[src/rtl/cpu_step_controller.sv]
// Single-step / run / breakpoint controller for a soft CPU. It gates the CPU
// with a one-cycle advance pulse and sequences a timed CPU reset.
module cpu_step_controller #(
  parameter int DIV_W      = 20,
  parameter int RST_CYCLES = 4
) (
  input  logic        sys_Clock,
  input  logic        Reset,
  input  logic        step_btn,
  input  logic        run_btn,
  input  logic        cpu_rst_btn,
  input  logic [31:0] pc,
  input  logic [31:0] bp_addr,
  input  logic        bp_en,
  output logic        cpu_clk_en,
  output logic        cpu_reset,
  output logic [2:0]  state,
  output logic        halted,
  output logic [15:0] instr_count
);

  typedef enum logic [2:0] {
    S_IDLE = 3'd0,
    S_STEP = 3'd1,
    S_RUN  = 3'd2,
    S_BRK  = 3'd3,
    S_CRST = 3'd4
  } state_t;

  localparam logic [7:0] HOLD_INIT = 8'(RST_CYCLES);

  state_t           state_q, state_d;
  logic [7:0]       hold_q, hold_d;
  logic [DIV_W-1:0] tick_q, tick_d;
  logic             skip_q, skip_d;
  logic [15:0]      instr_count_q, count_d;
  logic             clk_en_d, cpu_reset_d;
  logic             step_prev, run_prev, rst_prev;
  logic             step_edge, run_edge, rst_edge;
  logic             tick_wrap, bp_hit;

  assign step_edge = step_btn & ~step_prev;
  assign run_edge  = run_btn & ~run_prev;
  assign rst_edge  = cpu_rst_btn & ~rst_prev;

  // One advance opportunity per 2^DIV_W cycles spent in RUN.
  assign tick_wrap = (state_q == S_RUN) && (tick_q == '1);
  // skip_q lets the instruction we stopped on execute once after resuming.
  assign bp_hit    = tick_wrap && bp_en && (pc == bp_addr) && !skip_q;

  always_comb begin
    state_d  = state_q;
    hold_d   = hold_q;
    skip_d   = skip_q;
    count_d  = instr_count_q;
    clk_en_d = 1'b0;
    tick_d   = (state_q == S_RUN) ? tick_q + 1'b1 : '0;

    if (rst_edge) begin
      state_d = S_CRST;
      hold_d  = HOLD_INIT;
      count_d = '0;
      skip_d  = 1'b0;
    end else begin
      case (state_q)
        S_IDLE: begin
          if (run_edge) begin
            state_d = S_RUN;
            skip_d  = 1'b0;
          end else if (step_edge) begin
            state_d  = S_STEP;
            clk_en_d = 1'b1;
            count_d  = instr_count_q + 1'b1;
          end
        end
        S_STEP: state_d = S_IDLE;
        S_RUN: begin
          if (run_edge) begin
            state_d = S_IDLE;
          end else if (tick_wrap) begin
            skip_d = 1'b0;
            if (bp_hit) begin
              state_d = S_BRK;
            end else begin
              clk_en_d = 1'b1;
              count_d  = instr_count_q + 1'b1;
            end
          end
        end
        S_BRK: begin
          if (run_edge) begin
            state_d = S_RUN;
            skip_d  = 1'b1;
          end else if (step_edge) begin
            state_d  = S_STEP;
            clk_en_d = 1'b1;
            count_d  = instr_count_q + 1'b1;
          end
        end
        S_CRST: begin
          hold_d = hold_q - 1'b1;
          if (hold_q <= 8'd1) begin
            state_d = S_IDLE;
          end
        end
        default: begin
          state_d = S_CRST;
          hold_d  = HOLD_INIT;
        end
      endcase
    end

    cpu_reset_d = (state_d == S_CRST);
  end

  always_ff @(posedge sys_Clock or negedge Reset) begin
    if (!Reset) begin
      state_q       <= S_CRST;
      hold_q        <= HOLD_INIT;
      tick_q        <= '0;
      skip_q        <= 1'b0;
      instr_count_q <= '0;
      step_prev     <= 1'b0;
      run_prev      <= 1'b0;
      rst_prev      <= 1'b0;
      cpu_clk_en    <= 1'b0;
      cpu_reset     <= 1'b1;
    end else begin
      state_q       <= state_d;
      hold_q        <= hold_d;
      tick_q        <= tick_d;
      skip_q        <= skip_d;
      instr_count_q <= count_d;
      step_prev     <= step_btn;
      run_prev      <= run_btn;
      rst_prev      <= cpu_rst_btn;
      cpu_clk_en    <= clk_en_d & ~cpu_reset_d;
      cpu_reset     <= cpu_reset_d;
    end
  end

  assign state       = state_q;
  assign halted      = (state_q == S_BRK);
  assign instr_count = instr_count_q;

endmodule
[config.mk]
export PLATFORM = asap7
export DESIGN_NAME = cpu_step_controller
export DESIGN_NICKNAME = d
export VERILOG_FILES = /design/src/rtl/cpu_step_controller.sv
export SDC_FILE = /design/constraint.sdc
export NUM_CORES = 1
export LEC_CHECK = 0
export BUFFER_PORTS_ARGS = -buffer_cell BUFx3_ASAP7_75t_R
export CORE_ASPECT_RATIO = 0.6
export CORE_MARGIN = 2.5
export CORE_UTILIZATION = 59
export CORNER = TC
export DETAILED_ROUTE_END_ITERATION = 16
export GPL_ROUTABILITY_DRIVEN = 0
export PLACE_DENSITY = 0.92
export SYNTH_ARGS = -nofsm -noshare
export SYNTH_HDL_FRONTEND = slang
export SYNTH_SLANG_ARGS = --single-unit
[constraint.sdc]
# times in ps, capacitances in fF
create_clock -name sys_Clock -period 910 [get_ports sys_Clock]
set_input_delay 182 -clock sys_Clock [delete_from_list [all_inputs] [get_ports sys_Clock]]
set_output_delay 182 -clock sys_Clock [all_outputs]
set_load 3 [all_outputs]
==> flow_results.org, run 1 <==
** Status
- The flow ran to the end, and the final reports show no timing, DRC or antenna violations.

** STA
- Period Utilization, post-route :: 0.489
- The final count of pins violating max slew was 0.
- Setup violations remaining at the end of the flow were counted as 0.
- Setup repair after global routing left no endpoint under its margin.
- Tightest Pin Transition :: approximately 170 ps
- Clock period minus worst slack :: around 450 ps
- Smallest hold slack :: around 56 ps
- The count of endpoints failing hold in the final timing report was 0.
- Worst clock skew on the final layout :: slightly below 5 ps
- For the final routed database, the setup TNS stands at 0 ps.
- Headroom to the max-slew limit :: 0.468
- Static timing analysis puts the maximum clock frequency at roughly 2.2 GHz.
- Setup slack closes at about 460 ps.

** Placed design
- The HPWL after detailed placement is a little under 900 microns.
- Setup slack at placement :: approximately 430 ps
- Once placement completed, the tool counted placed cells totaling a little under 500.
- The count of buffers added on input and output ports is 91.
- Total cell area at the placement stage :: between 50 and 60 sq um

** Hold path
- The tightest min-delay check is of the flop to flop type.

** Global route
- M4 Resource Use GR :: 0.0269
- First-pass GRT wire length :: ~1.7 mm
- Global routing finished with a remaining overflow of 0.
- The layer flagged by global routing as most heavily used is M2.
- Entering global routing, the biggest net connects 53 pins.
- For this run, the total global-route usage over all layers was measured as 0.0660.
- In the global route stage, M3 resource usage came out at 0.118.
- GR Util M2 :: 0.136
- Vias in the first global route :: 3253

** Routing
- Final routed wirelength across all metal layers :: roughly 1.1 mm
- The first routing iteration left 92 violations.
- After detailed routing, the average wire length per cell comes to 2.08 microns.
- Total iterations of the first detailed-routing run :: 3
- The detail route stage leaves a number of antenna-violating nets equal to 0.
- Via-per-instance ratio :: just under 7
- Remaining DRCs :: 0
- The routed layout has between 3000 and 4000 vias.

** Final layout
- Registers take between 15 and 20 sq um.
- Post-synthesis to final-layout area growth :: 25.0%
- Antenna fix cells :: 0
- Measured on the finished design, the core utilization comes to 0.786.
- Counting the fill cells in the layout gives between 300 and 400.
- Excluding fillers, the count of instances in the completed layout stands at just over 500.
- Multi-input gate area in the final layout :: approximately 24 sq um
- Fraction of final layout cells with drive strength greater than 1 :: 0.389
- Fin nets :: approximately 530
- Post-layout instance area :: about 58 sq um

** Floorplanning
- The die covers ~200 sq um.
- Number of standard-cell rows in the floorplan :: 24
- Core Box Area :: 73.8 sq um
- Measured along the y axis, the die boundary spans roughly 12 microns.
- Pin placement for this block handled 92 I/O pins.
- Starting Density :: 0.628
- Measured along the x axis, the die boundary spans 16.4 microns.

** Synth
- Synth cell types :: 36
- Sequential element share of the synthesized area :: 0.425
- Post-synthesis average cell area :: between 0.1 and 0.15 sq um
- Flops & latches, synth :: 52
- Synthesis warning total :: 1
- In this run the cell area of the synthesized design comes to between 40 and 50 sq um.
- Commonest register cell after synthesis :: DFFASRHQNx1
- In the synthesized netlist the async set-or-reset flop fraction comes to 1.00.
- Synthesis produced a netlist whose cell count is 317.

** Critical path
- Together, buffers and inverters on the worst path number 2.
- At the worst endpoint, the arrival time is just under 500 ps.
- Largest fanout of any net on the critical path :: 22
- The critical path is of the flop to flop type.
- Startpoint class of the critical path :: flop
- For the worst setup path, the data required time is 953 ps.
- Max stage delay on crit path :: around 82 ps
- Ordered list of cells on the worst path :: OR5x1 > OR5x1 > NOR3x1 > AOI211x1 > AOI211x1 > BUFx3 > NAND2x2 > INVx4 > AO21x1
- Max stage delay cell, worst path :: OR5x1
- Endpoint type of the worst setup path :: flop
- Cell family contributing the most delay on the critical path :: simple AND/OR/NAND/NOR gates

** Clock network
- Number of buffers inserted during clock tree synthesis :: 5
- Number of post-CTS setup repair buffers :: 0
- No sink is reached through more buffers than the 2 on the longest clock path.
- After clock tree synthesis, the clock-pin slew on the worst setup and hold paths is ~28 ps.
- Library cell used as clock root buffer :: BUFx4
- TritonCTS built the clock tree.
- Maximum level of the CTS H-tree :: 2
- Clock sink total :: 52
- Number of gates given a new drive strength after cts :: 0
- # hold bufs at CTS :: 0
- Clock latency on the worst-skew pair, taken at its later pin, is approximately 60 ps.

** Power
- Worst voltage drop across the vdd grid :: roughly 1.1 mV
- Final Power :: about 180 uW
- Summed over all cells, the static leakage comes to approximately 43 nW.
- In this run the power density over the cells is around 3100 nW/um^2.

** Flow run
- Across the run, the number of max-cap violations was 0.
==> layout by cell type, fill, tap and decap left out, types with 2 or more instances in the layout <==
master and count:
AND2x2 18, AND3x1 24, AND4x1 11, AND5x1 3
AO21x1 15, AO21x2 2, AO32x1 3, AOI211x1 2
AOI21x1 6, AOI22x1 2, BUFx3 92, BUFx4 5
DFFASRHQNx1 52, INVx1 37, NAND2x1 10, NAND3x1 2
NOR2x1 16, NOR3x1 2, OA211x2 2, OA21x2 13
OAI21x1 13, OAI22x1 5, OR2x2 4, OR3x1 13
OR4x1 5, OR5x1 5, TIEHIx1 52, XNOR2x2 27
XOR2x2 8
==> synthesized netlist by cell type, types with 6 or more instances <==
library cell,count,area (sq um)
XNOR2x2,27,4.33
NAND2x1,10,0.875
AO21x1,15,1.31
AND2x2,18,1.57
AND4x1,11,1.12
NOR2x1,16,1.40
AND3x1,24,2.10
OA21x2,13,1.33
XOR2x2,8,1.28
OAI21x1,13,1.52
INVx1,37,1.62
AOI21x1,6,0.700
BUFx2,8,0.583
OR3x1,13,1.14
DFFASRHQNx1,52,19.7
==> layer usage <==
metal / wire [microns] / vias up
M1: - / 1311
M2: 342 / 1791
M3: 451 / 287
M4: 136 / 74
M5: 120 / 0
M6: 0 / 0
M7: 0 / -
==> worst reg2reg max path: stages, from the launching register on <==
cell and delay, ps:
DFFASRHQNx1 80, OR5x1 71, OR5x1 82, NOR3x1 25, AOI211x1 32, AOI211x1 22
BUFx3 50, NAND2x2 36, INVx4 14, AO21x1 19
==> report_power, final <==
part | switching, mW | leakage [nW] | total (mW) | internal [mW]
clock network | 0.0210 | 1.05 | 0.0371 | 0.0161
registers | 0.0104 | 7.73 | 0.0663 | 0.0558
logic | 0.0398 | 34.5 | 0.0776 | 0.0377
==> flip-flops by register name, indices dropped and copies added (netlist names) <==
signal       flops
cpu_clk_en       1
cpu_reset        1
hold_q           8
instr_count     16
rst_prev         1
run_prev         1
skip_q           1
state            2
step_prev        1
tick_q          20
==> cell families (layout without fill, tap and decap cells) <==
kind of cell    count (synthesis)  count (layout)  share of synthesized area
simple gates                  114             114                      0.233
compound gates                 66              66                      0.164
flops                          52              52                      0.425
buf+inv                        49             138                     0.0569
xor+xnor                       35              35                      0.121
other cells                     1              52                   0.000943
==> path summary, 6_finish.rpt <==
| path | from | end | slack (ps) | depth (start not counted) |
|---|---|---|---|---|
| max | tick_q[0] | instr_count[0] | 465 | 9 |
| min | skip_q | skip_q | 56 | 1 |
| max reg2reg | tick_q[0] | instr_count[0] | 465 | 9 |
| min reg2reg | skip_q | skip_q | 56 | 1 |
| max in group asynchronous | Reset | hold_q[2] | 681 | 1 |
| min in group asynchronous | Reset | instr_count[5] | 141 | 1 |
==> area by class of cell <==
cell class / instances / area share
multi-input cells: 215 / 0.414
clock inverters: 1 / 0.00126
repair buffers: 92 / 0.139
well taps: 48 / 0.0241
inverters: 38 / 0.0294
tie cells: 52 / 0.0392
clock buffers: 7 / 0.0136
flip-flops and latches: 52 / 0.340
(Power assumes the default switching activity.)
==> run 2, diff against run 1 <==
Settings changed: ABC_AREA set to 1, CORE_UTILIZATION 59 to 57, PLACE_DENSITY 0.92 to 0.87.
Clock period 910 ps to 450 ps, I/O delays scaled along.
==> run 2 against run 1 <==
Against the previous run:
- cell area is 22% higher
- register-to-register slack worse by 370 ps
- maximum frequency is 25% higher
- count of clock-buffer cells in the layout stayed put
- synthesized cell count is 47% higher
- critical path depth is 2 higher
- routed wire length is 21% higher
- power is 140% higher
- largest cell class unchanged
- highest routed layer unchanged
==> flow_results.org, run 2 <==
** Placed design
- The sum of net half-perimeters after detailed placement came to 1.09 mm (was 876 microns).
- The placed instance count is 661 (was 497).
- Count of port buffers added during placement :: 91 (unchanged)

** Clock network
- # hold bufs at CTS :: 0 (unchanged)
- The root buffer cell was BUFx4 (unchanged).
- Number of post-CTS setup repair buffers :: 0 (unchanged)
- Number of gates given a new drive strength after cts :: 0 (unchanged)
- The number of clock buffers inserted by TritonCTS is 5 (unchanged).
- The clock transition time at the flip-flop clock pins of the worst setup and hold paths was 29 ps (was 28 ps).
- The worst-case clock buffer depth was 2 (unchanged).
- The CTS tree is done (unchanged).
- The clock sink count was 52 (unchanged).
- The clock insertion delay at the later pin of the skew report came to 60 ps (about the same).
- The number of H-tree levels is 2 (unchanged).

** Status
- Outcome: completed (unchanged).

** Synth
- Synth top area cells :: DFFASRHQNx1 34%, NAND2x1 11%, NOR2x1 9.3% (was DFFASRHQNx1 42%, XNOR2x2 9.3%, AND3x1 4.5%)
- The leading register cell type out of synthesis is DFFASRHQNx1 (unchanged).
- Sequential element share of the synthesized area :: 0.338 (was 0.425)
- Post-synthesis average cell area :: 0.125 sq um (was 0.146 sq um)
- The most common cell in the netlist is INVx1 (was DFFASRHQNx1).
- Fraction of registers with async set or reset after synthesis :: 1.00 (unchanged)
- The number of synthesis warnings is 1 (unchanged).
- The synthesized flop and latch total was 52 (unchanged).
- Share of the synthesized area in the top cell type :: 0.338 (was 0.425)
- The synthesized cell area came to 58.3 sq um (was 46.4 sq um).
- Commonest cells in the synthesized netlist :: 75 x INVx1, 73 x NAND2x1, 62 x NOR2x1 (was 52 x DFFASRHQNx1, 37 x INVx1, 27 x XNOR2x2)
- The cell taking the most area after synthesis is DFFASRHQNx1 (unchanged).
- Synthesized instance count :: 467 (was 317)
- The number of distinct library cells after synthesis came to 34 (was 36).

** Final layout
- The number of inserted filler cells in the final layout came to 555 (was 356).
- The final cell count without fillers came to 669 (was 505).
- Fin nets :: 682 (was 526)
- Fraction of final layout cells with drive strength greater than 1 :: 0.261 (was 0.389)
- Largest register by flop count :: tick_q (unchanged)
- The number of antenna repair diodes was 0 (unchanged).
- Sequential Area :: 19.7 sq um (unchanged)
- The multi-input gate area in the final layout is 34.6 sq um (was 24.0 sq um).
- Commonest non-fill, non-tap cell in the layout :: BUFx3 (unchanged)
- The number of flip-flops under the largest register name was 20 (unchanged).
- Commonest cells after routing, fill and taps aside: 92 x BUFx3, 75 x INVx1, 73 x NAND2x1 (was 92 x BUFx3, 52 x DFFASRHQNx1, 52 x TIEHIx1).
- Post-synthesis to final-layout area growth :: 21.6% (was 25.0%)

** Power
- The peak ir drop on the vdd network was 2.40 mV (was 1.12 mV).
- Pwr per Cell Area :: 6060 nW/um^2 (was 3120 nW/um^2)
- Final Power :: 429 uW (was 181 uW)
- The static leakage power came to 50.8 nW (was 43.2 nW).

** Critical path
- The required arrival time at the worst endpoint was 491 ps (was 953 ps).
- Max stage delay cell, worst path :: DFFASRHQNx1 (was OR5x1)
- The kind of cell adding the most delay to the critical path is simple AND/OR/NAND/NOR gates (unchanged).
- Data arrival time at the worst-slack endpoint :: 399 ps (was 488 ps)
- Ordered list of cells on the worst path: INVx4 > NOR2x2 > NAND2x2 > NOR2x2 > NAND3x2 > OR2x2 > AOI21x1 > OAI21x1 > BUFx6f > NAND2x1 > OAI21x1 (was OR5x1 > OR5x1 > NOR3x1 > AOI211x1 > AOI211x1 > BUFx3 > NAND2x2 > INVx4 > AO21x1).
- Startpoint class of the critical path :: flop (unchanged)
- Classification of the worst setup path :: flop to flop (unchanged)
- Crit path buffers/inverters :: 2 (unchanged)
- The internal reg-to-reg setup slack came to 93 ps (was 465 ps).
- Largest fanout of any net on the critical path :: 32 (was 22)
- Max stage delay on crit path :: 79 ps (was 82 ps)
- Endpoint type of the worst setup path :: flop (unchanged)

** STA
- The worst max-slew margin expressed relative to the limit was 0.463 (was 0.468).
- The fraction of the cycle the final worst path needs is 0.794 (was 0.489).
- Final max-slew violation count :: 0 (unchanged)
- Clock period minus worst slack :: 357 ps (was 445 ps)
- The fmax came to 2.80 GHz (was 2.25 GHz).
- The transition time at the pin with the least slew margin came to 172 ps (was 170 ps).
- Final sum of negative setup slack :: 0 ps (unchanged)
- RSZ-0062 raised after global routing: no (unchanged).
- The count of endpoints failing hold in the final timing report was 0 (unchanged).
- Worst clock skew on the final layout :: 4.17 ps (was 4.92 ps)
- The final number of setup-violating endpoints is 0 (unchanged).

** Floorplanning
- Floorplan die area :: 232 sq um (was 195 sq um)
- Die Height :: 12.8 microns (was 11.9 microns)
- The number of core rows came to 28 (was 24).
- Starting Density :: 0.592 (was 0.628)
- Floorplan die width :: 18.1 microns (was 16.4 microns)
- The core outline area came to 98.4 sq um (was 73.8 sq um).
- IO Count :: 92 (unchanged)

** Routing
- The post-route DRC violation count came to 0 (unchanged).
- The via total after detailed routing came to 4412 (was 3463).
- Final routed wirelength across all metal layers :: 1.27 mm (was 1.05 mm)
- Initial drt markers :: 96 (was 92)
- Final antenna-violating net count :: 0 (unchanged)
- The count of TritonRoute iterations in the first routing pass came to 2 (was 3).
- The mean routed wirelength per cell came to 1.90 microns (was 2.08 microns).
- The detail-routed via count per cell is 6.59 (was 6.86).

** Global route
- First-pass GRT wire length :: 2.02 mm (was 1.65 mm)
- The number of global-route vias before repair came to 4181 (was 3253).
- Total global routing track utilization :: 0.0661 (was 0.0660)
- Total grt overflow :: 0 (unchanged)
- Pin count of the biggest net entering global routing :: 53 (unchanged)

** Hold path
- The class of the most critical hold timing path is input pin to flop (was flop to flop).

** Flow run
- The number of max-cap violations is 0 (unchanged).
==> run 2: layer usage <==
layer  up-vias  track usage  routed length (microns)
M1        1726            -                        -
M2        2337        0.142                      462
M3         274        0.115                      526
M4          75       0.0465                      202
M5           0       0.0230                       82
M6           0            0                        0
M7           -            0                        0
==> run 2: worst paths after layout <==
path | start | end | depth (start not counted)
setup reg to reg | cpu_reset | instr_count[7] | 11
setup / recovery | cpu_reset | instr_count[7] | 11
hold / removal | run_btn | run_prev | 1
min in group asynchronous | Reset | tick_q[14] | 1
max in group asynchronous | Reset | hold_q[2] | 1
hold reg to reg | tick_q[9] | tick_q[9] | 1
==> run 2: where the power goes <==
part,total (mW),internal [mW],leakage [nW],switching [mW]
logic,0.215,0.0925,42.0,0.123
clock network,0.0794,0.0334,1.11,0.0459
registers,0.134,0.116,7.75,0.0180
total,0.429,0.242,50.8,0.187
==> run 2: layout make-up <==
type | instances | area share
Multi-Input combinational cell | 332 | 0.488
Tap cell | 56 | 0.0230
Tie cell | 52 | 0.0321
Clock buffer | 7 | 0.0111
Inverter | 76 | 0.0475
Timing Repair Buffer | 93 | 0.116
Clock inverter | 1 | 0.00453
Sequential cell | 52 | 0.278
==> run 2: kinds of logic after synthesis <==
group | after synthesis | share of synthesized area
AO/OA/AOI/OAI | 91 | 0.171
flip-flops | 52 | 0.338
buffers and inverters | 82 | 0.0680
other | 1 | 0.000750
XOR/XNOR | 25 | 0.0688
AND/OR/NAND/NOR | 216 | 0.353
==> run 2: through the flow <==
stage,setup slack (ps),area [sq um],hold WS [ps],util
6_report,92.6,70.9,27.6,0.720
4_1_cts,101,70.9,27.1,0.720
2_1_floorplan,123,60.5,58.2,-
3_5_place_dp,96.9,69.8,60.6,0.709
5_1_grt,83.4,70.9,25.0,0.720
3_3_place_gp,105,69.8,59.7,0.709
==> run 2: worst reg2reg max path, stage by stage (launching register included) <==
cell and delay [ps]:
DFFASRHQNx1 79, INVx4 24, NOR2x2 21, NAND2x2 33, NOR2x2 24, NAND3x2 21, OR2x2 27, AOI21x1 12
OAI21x1 12, BUFx6f 40, NAND2x1 36, OAI21x1 11
==> run 3, diff against run 2 <==
Settings changed: CORE_UTILIZATION 57 to 51, PLACE_DENSITY 0.87 to 0.83.
Clock period 450 ps to 320 ps, I/O delays scaled along.
==> run 3 against run 2 <==
Against the previous run:
- combinational power grew 52%
- largest power group unchanged
- sequential power grew 37%
- count of clock-buffer cells in the layout shrank 1
==> flow_results.org, run 3 (synthesis results as in run 2) <==
** Floorplanning
- The core outline area is 107 sq um (was 98.4 sq um).
- The number of core rows is 29 (was 28).
- The overall die area was 250 sq um (was 232 sq um).
- Starting Density :: 0.543 (was 0.592)
- The x dimension of the die was 18.8 microns (was 18.1 microns).
- IO Count :: 92 (unchanged)
- The vertical die dimension came to 13.3 microns (was 12.8 microns).

** Clock network
- Clock sink total :: 52 (unchanged)
- Number of buffers inserted during clock tree synthesis :: 5 (unchanged)
- The number of H-tree levels is 2 (unchanged).
- CTS max path bufs :: 2 (unchanged)
- # hold bufs at CTS :: 0 (unchanged)
- Library cell used as clock root buffer :: BUFx4 (unchanged)
- The clock insertion delay at the later pin of the skew report is 60 ps (about the same).
- The number of setup buffers added after CTS was 0 (unchanged).
- Number of gates given a new drive strength after cts :: 0 (unchanged)
- Clk slew on worst S/H paths :: 32 ps (was 29 ps)
- The CTS tree was done (unchanged).

** STA
- RSZ-0062 raised after global routing :: no (unchanged)
- Tightest Pin Transition :: 199 ps (was 172 ps)
- The minimum setup slack in the final design was 11.9 ps (was 92.6 ps).
- The count of endpoints failing hold in the final timing report came to 0 (unchanged).
- Worst clock skew on the final layout :: 4.66 ps (was 4.17 ps)
- Smallest hold slack :: 3.74 ps (was 27.6 ps)
- Final sum of negative setup slack :: 0 ps (unchanged)
- Final setup violation count :: 0 (unchanged)
- Headroom to the max-slew limit :: 0.377 (was 0.463)
- The minimum clock period came to 308 ps (was 357 ps).
- Period Utilization, post-route :: 0.963 (was 0.794)
- Final max-slew violation count :: 0 (unchanged)
- The fmax was 3.25 GHz (was 2.80 GHz).

** Critical path
- The arrival time of the worst setup path was 350 ps (was 399 ps).
- Critical path required time :: 362 ps (was 491 ps)
- The cell at the slowest stage of the critical path was DFFASRHQNx1 (unchanged).
- The critical path's largest stage delay was 68 ps (was 79 ps).
- Ordered list of cells on the worst path: NOR2x1 > NAND2x1 > NOR2x1 > NAND3x2 > OR2x2 > AOI21x1 > OAI21x1 > BUFx6f > NAND2x1 > OAI21x1 (was INVx4 > NOR2x2 > NAND2x2 > NOR2x2 > NAND3x2 > OR2x2 > AOI21x1 > OAI21x1 > BUFx6f > NAND2x1 > OAI21x1).
- The classification of the worst setup path is flop to flop (unchanged).
- The worst-path maximum fanout is 15 (was 32).
- Startpoint class of the critical path :: flop (unchanged)
- The kind of end point of the critical path is a flop (unchanged).
- Logic depth of the worst register-to-register path :: 10 (was 11)
- Startpoint of the worst register-to-register path :: tick_q[12] (was cpu_reset)
- The worst flop-to-flop path endpoint was instr_count[10] (was instr_count[7]).
- The number of buffers and inverters on the critical path was 1 (was 2).
- Minimum setup slack among reg-to-reg paths :: 12 ps (was 93 ps)
- Cell family contributing the most delay on the critical path :: simple AND/OR/NAND/NOR gates (unchanged)

** Placed design
- Total cell area at the placement stage :: 71.6 sq um (was 69.8 sq um)
- Final HPWL DP :: 1.09 mm (about the same)
- Setup slack at placement :: 12.9 ps (was 96.9 ps)
- Count of port buffers added during placement :: 91 (unchanged)
- Instance count after placement with tap cells included :: 683 (was 661)

** Routing
- Total iterations of the first detailed-routing run :: 4 (was 2)
- The post-route DRC violation count came to 0 (unchanged).
- Final antenna-violating net count :: 0 (unchanged)
- The detail-routed via count per cell is 6.45 (was 6.59).
- Initial drt markers :: 63 (was 96)
- Final routed wirelength across all metal layers :: 1.26 mm (was 1.27 mm)
- The via total after detailed routing came to 4470 (was 4412).
- The mean routed wirelength per cell came to 1.82 microns (was 1.90 microns).

** Final layout
- The count of nets after finishing came to 704 (was 682).
- Number of standard cells in the final layout excluding fillers :: 693 (was 669)
- Final core utilization :: 0.679 (was 0.720)
- The register with the most flip-flops is tick_q (unchanged).
- The commonest non-fill, non-tap cell in the layout is BUFx3 (unchanged).
- Fraction of final layout cells with drive strength greater than 1 :: 0.287 (was 0.261)
- The layout overhead on the synthesized area came to 25.1% (was 21.6%).
- The post-route cell area was 72.9 sq um (was 70.9 sq um).
- Commonest cells after routing, fill and taps aside: 111 x BUFx3, 75 x INVx1, 73 x NAND2x1 (was 92 x BUFx3, 75 x INVx1, 73 x NAND2x1).
- The number of flip-flops under the largest register name is 20 (unchanged).
- Antenna fix cells :: 0 (unchanged)
- Number of filler cells placed in the layout :: 556 (was 555)

** Global route
- The global router's overall resource usage came to 0.0612 (was 0.0661).
- The number of global-route vias before repair is 4224 (was 4181).
- First-pass GRT wire length :: 2.03 mm (was 2.02 mm)
- The largest net degree at the start of global routing is 53 (unchanged).
- Total grt overflow :: 0 (unchanged)

** Flow run
- Max-cap check violation count :: 0 (unchanged)

** Power
- Leakage dissipation :: 54.6 nW (was 50.8 nW)
- Pwr per Cell Area :: 8550 nW/um^2 (was 6060 nW/um^2)
- Worst voltage drop across the vdd grid :: 3.55 mV (was 2.40 mV)
- Final Power :: 623 uW (was 429 uW)

** Hold path
- Worst Hold End :: rst_prev (was run_prev)
- The number of stages on the worst hold path came to 1 (unchanged).
- The class of the most critical hold timing path is input pin to flop (unchanged).
- The worst hold path startpoint is cpu_rst_btn (was run_btn).

** Status
- Outcome :: completed (unchanged)
==> run 3: changes by cell type in the layout (fill, tap and decap cells not counted) <==
| cell | change |
|---|---|
| CKINVDCx6p67 | +1 |
| CKINVDCx5p33 | -1 |
| BUFx3 | +19 |
| INVx3 | +1 |
| BUFx2 | +1 |
| BUFx6f | +1 |
==> run 3: cell type report <==
class / instances / area, sq um / share of cell area
Timing Repair Buffer: 115 / 10.1 / 0.139
Tie cell: 52 / 2.27 / 0.0312
Clock buffer: 6 / 0.714 / 0.00980
Sequential cell: 52 / 19.7 / 0.270
Inverter: 76 / 3.37 / 0.0462
Tap cell: 58 / 1.69 / 0.0232
Clock inverter: 2 / 0.423 / 0.00580
Multi-Input combinational cell: 332 / 34.6 / 0.474
==> run 3: metal layers <==
| metal | wire [microns] | track usage | part of all wire | vias up |
|---|---|---|---|---|
| M7 | 0 | 0 | 0 | - |
| M6 | 0 | 0 | 0 | 0 |
| M5 | 52 | 0.0146 | 0.041 | 0 |
| M4 | 209 | 0.0453 | 0.17 | 56 |
| M3 | 519 | 0.103 | 0.41 | 278 |
| M2 | 481 | 0.140 | 0.38 | 2366 |
| M1 | - | - | - | 1770 |
==> run 3: power breakdown <==
| part | leakage, nW | internal (mW) | total [mW] | switching, mW |
|---|---|---|---|---|
| registers | 7.75 | 0.164 | 0.184 | 0.0204 |
| logic | 45.6 | 0.147 | 0.326 | 0.180 |
| clock network | 1.16 | 0.0459 | 0.113 | 0.0667 |
| total | 54.6 | 0.356 | 0.623 | 0.267 |
==> run 3: worst max-delay path by stage <==
stage,startpoint,endpoint,slack [ps],cells after the start
2_1_floorplan,cpu_reset,instr_count[0],-2,10
3_3_place_gp,bp_addr[6],instr_count[6],16,13
3_5_place_dp,bp_addr[18],instr_count[10],13,13
4_1_cts,tick_q[13],instr_count[15],15,10
5_1_grt,tick_q[9],instr_count[15],3,10
6_report,tick_q[12],instr_count[10],12,10
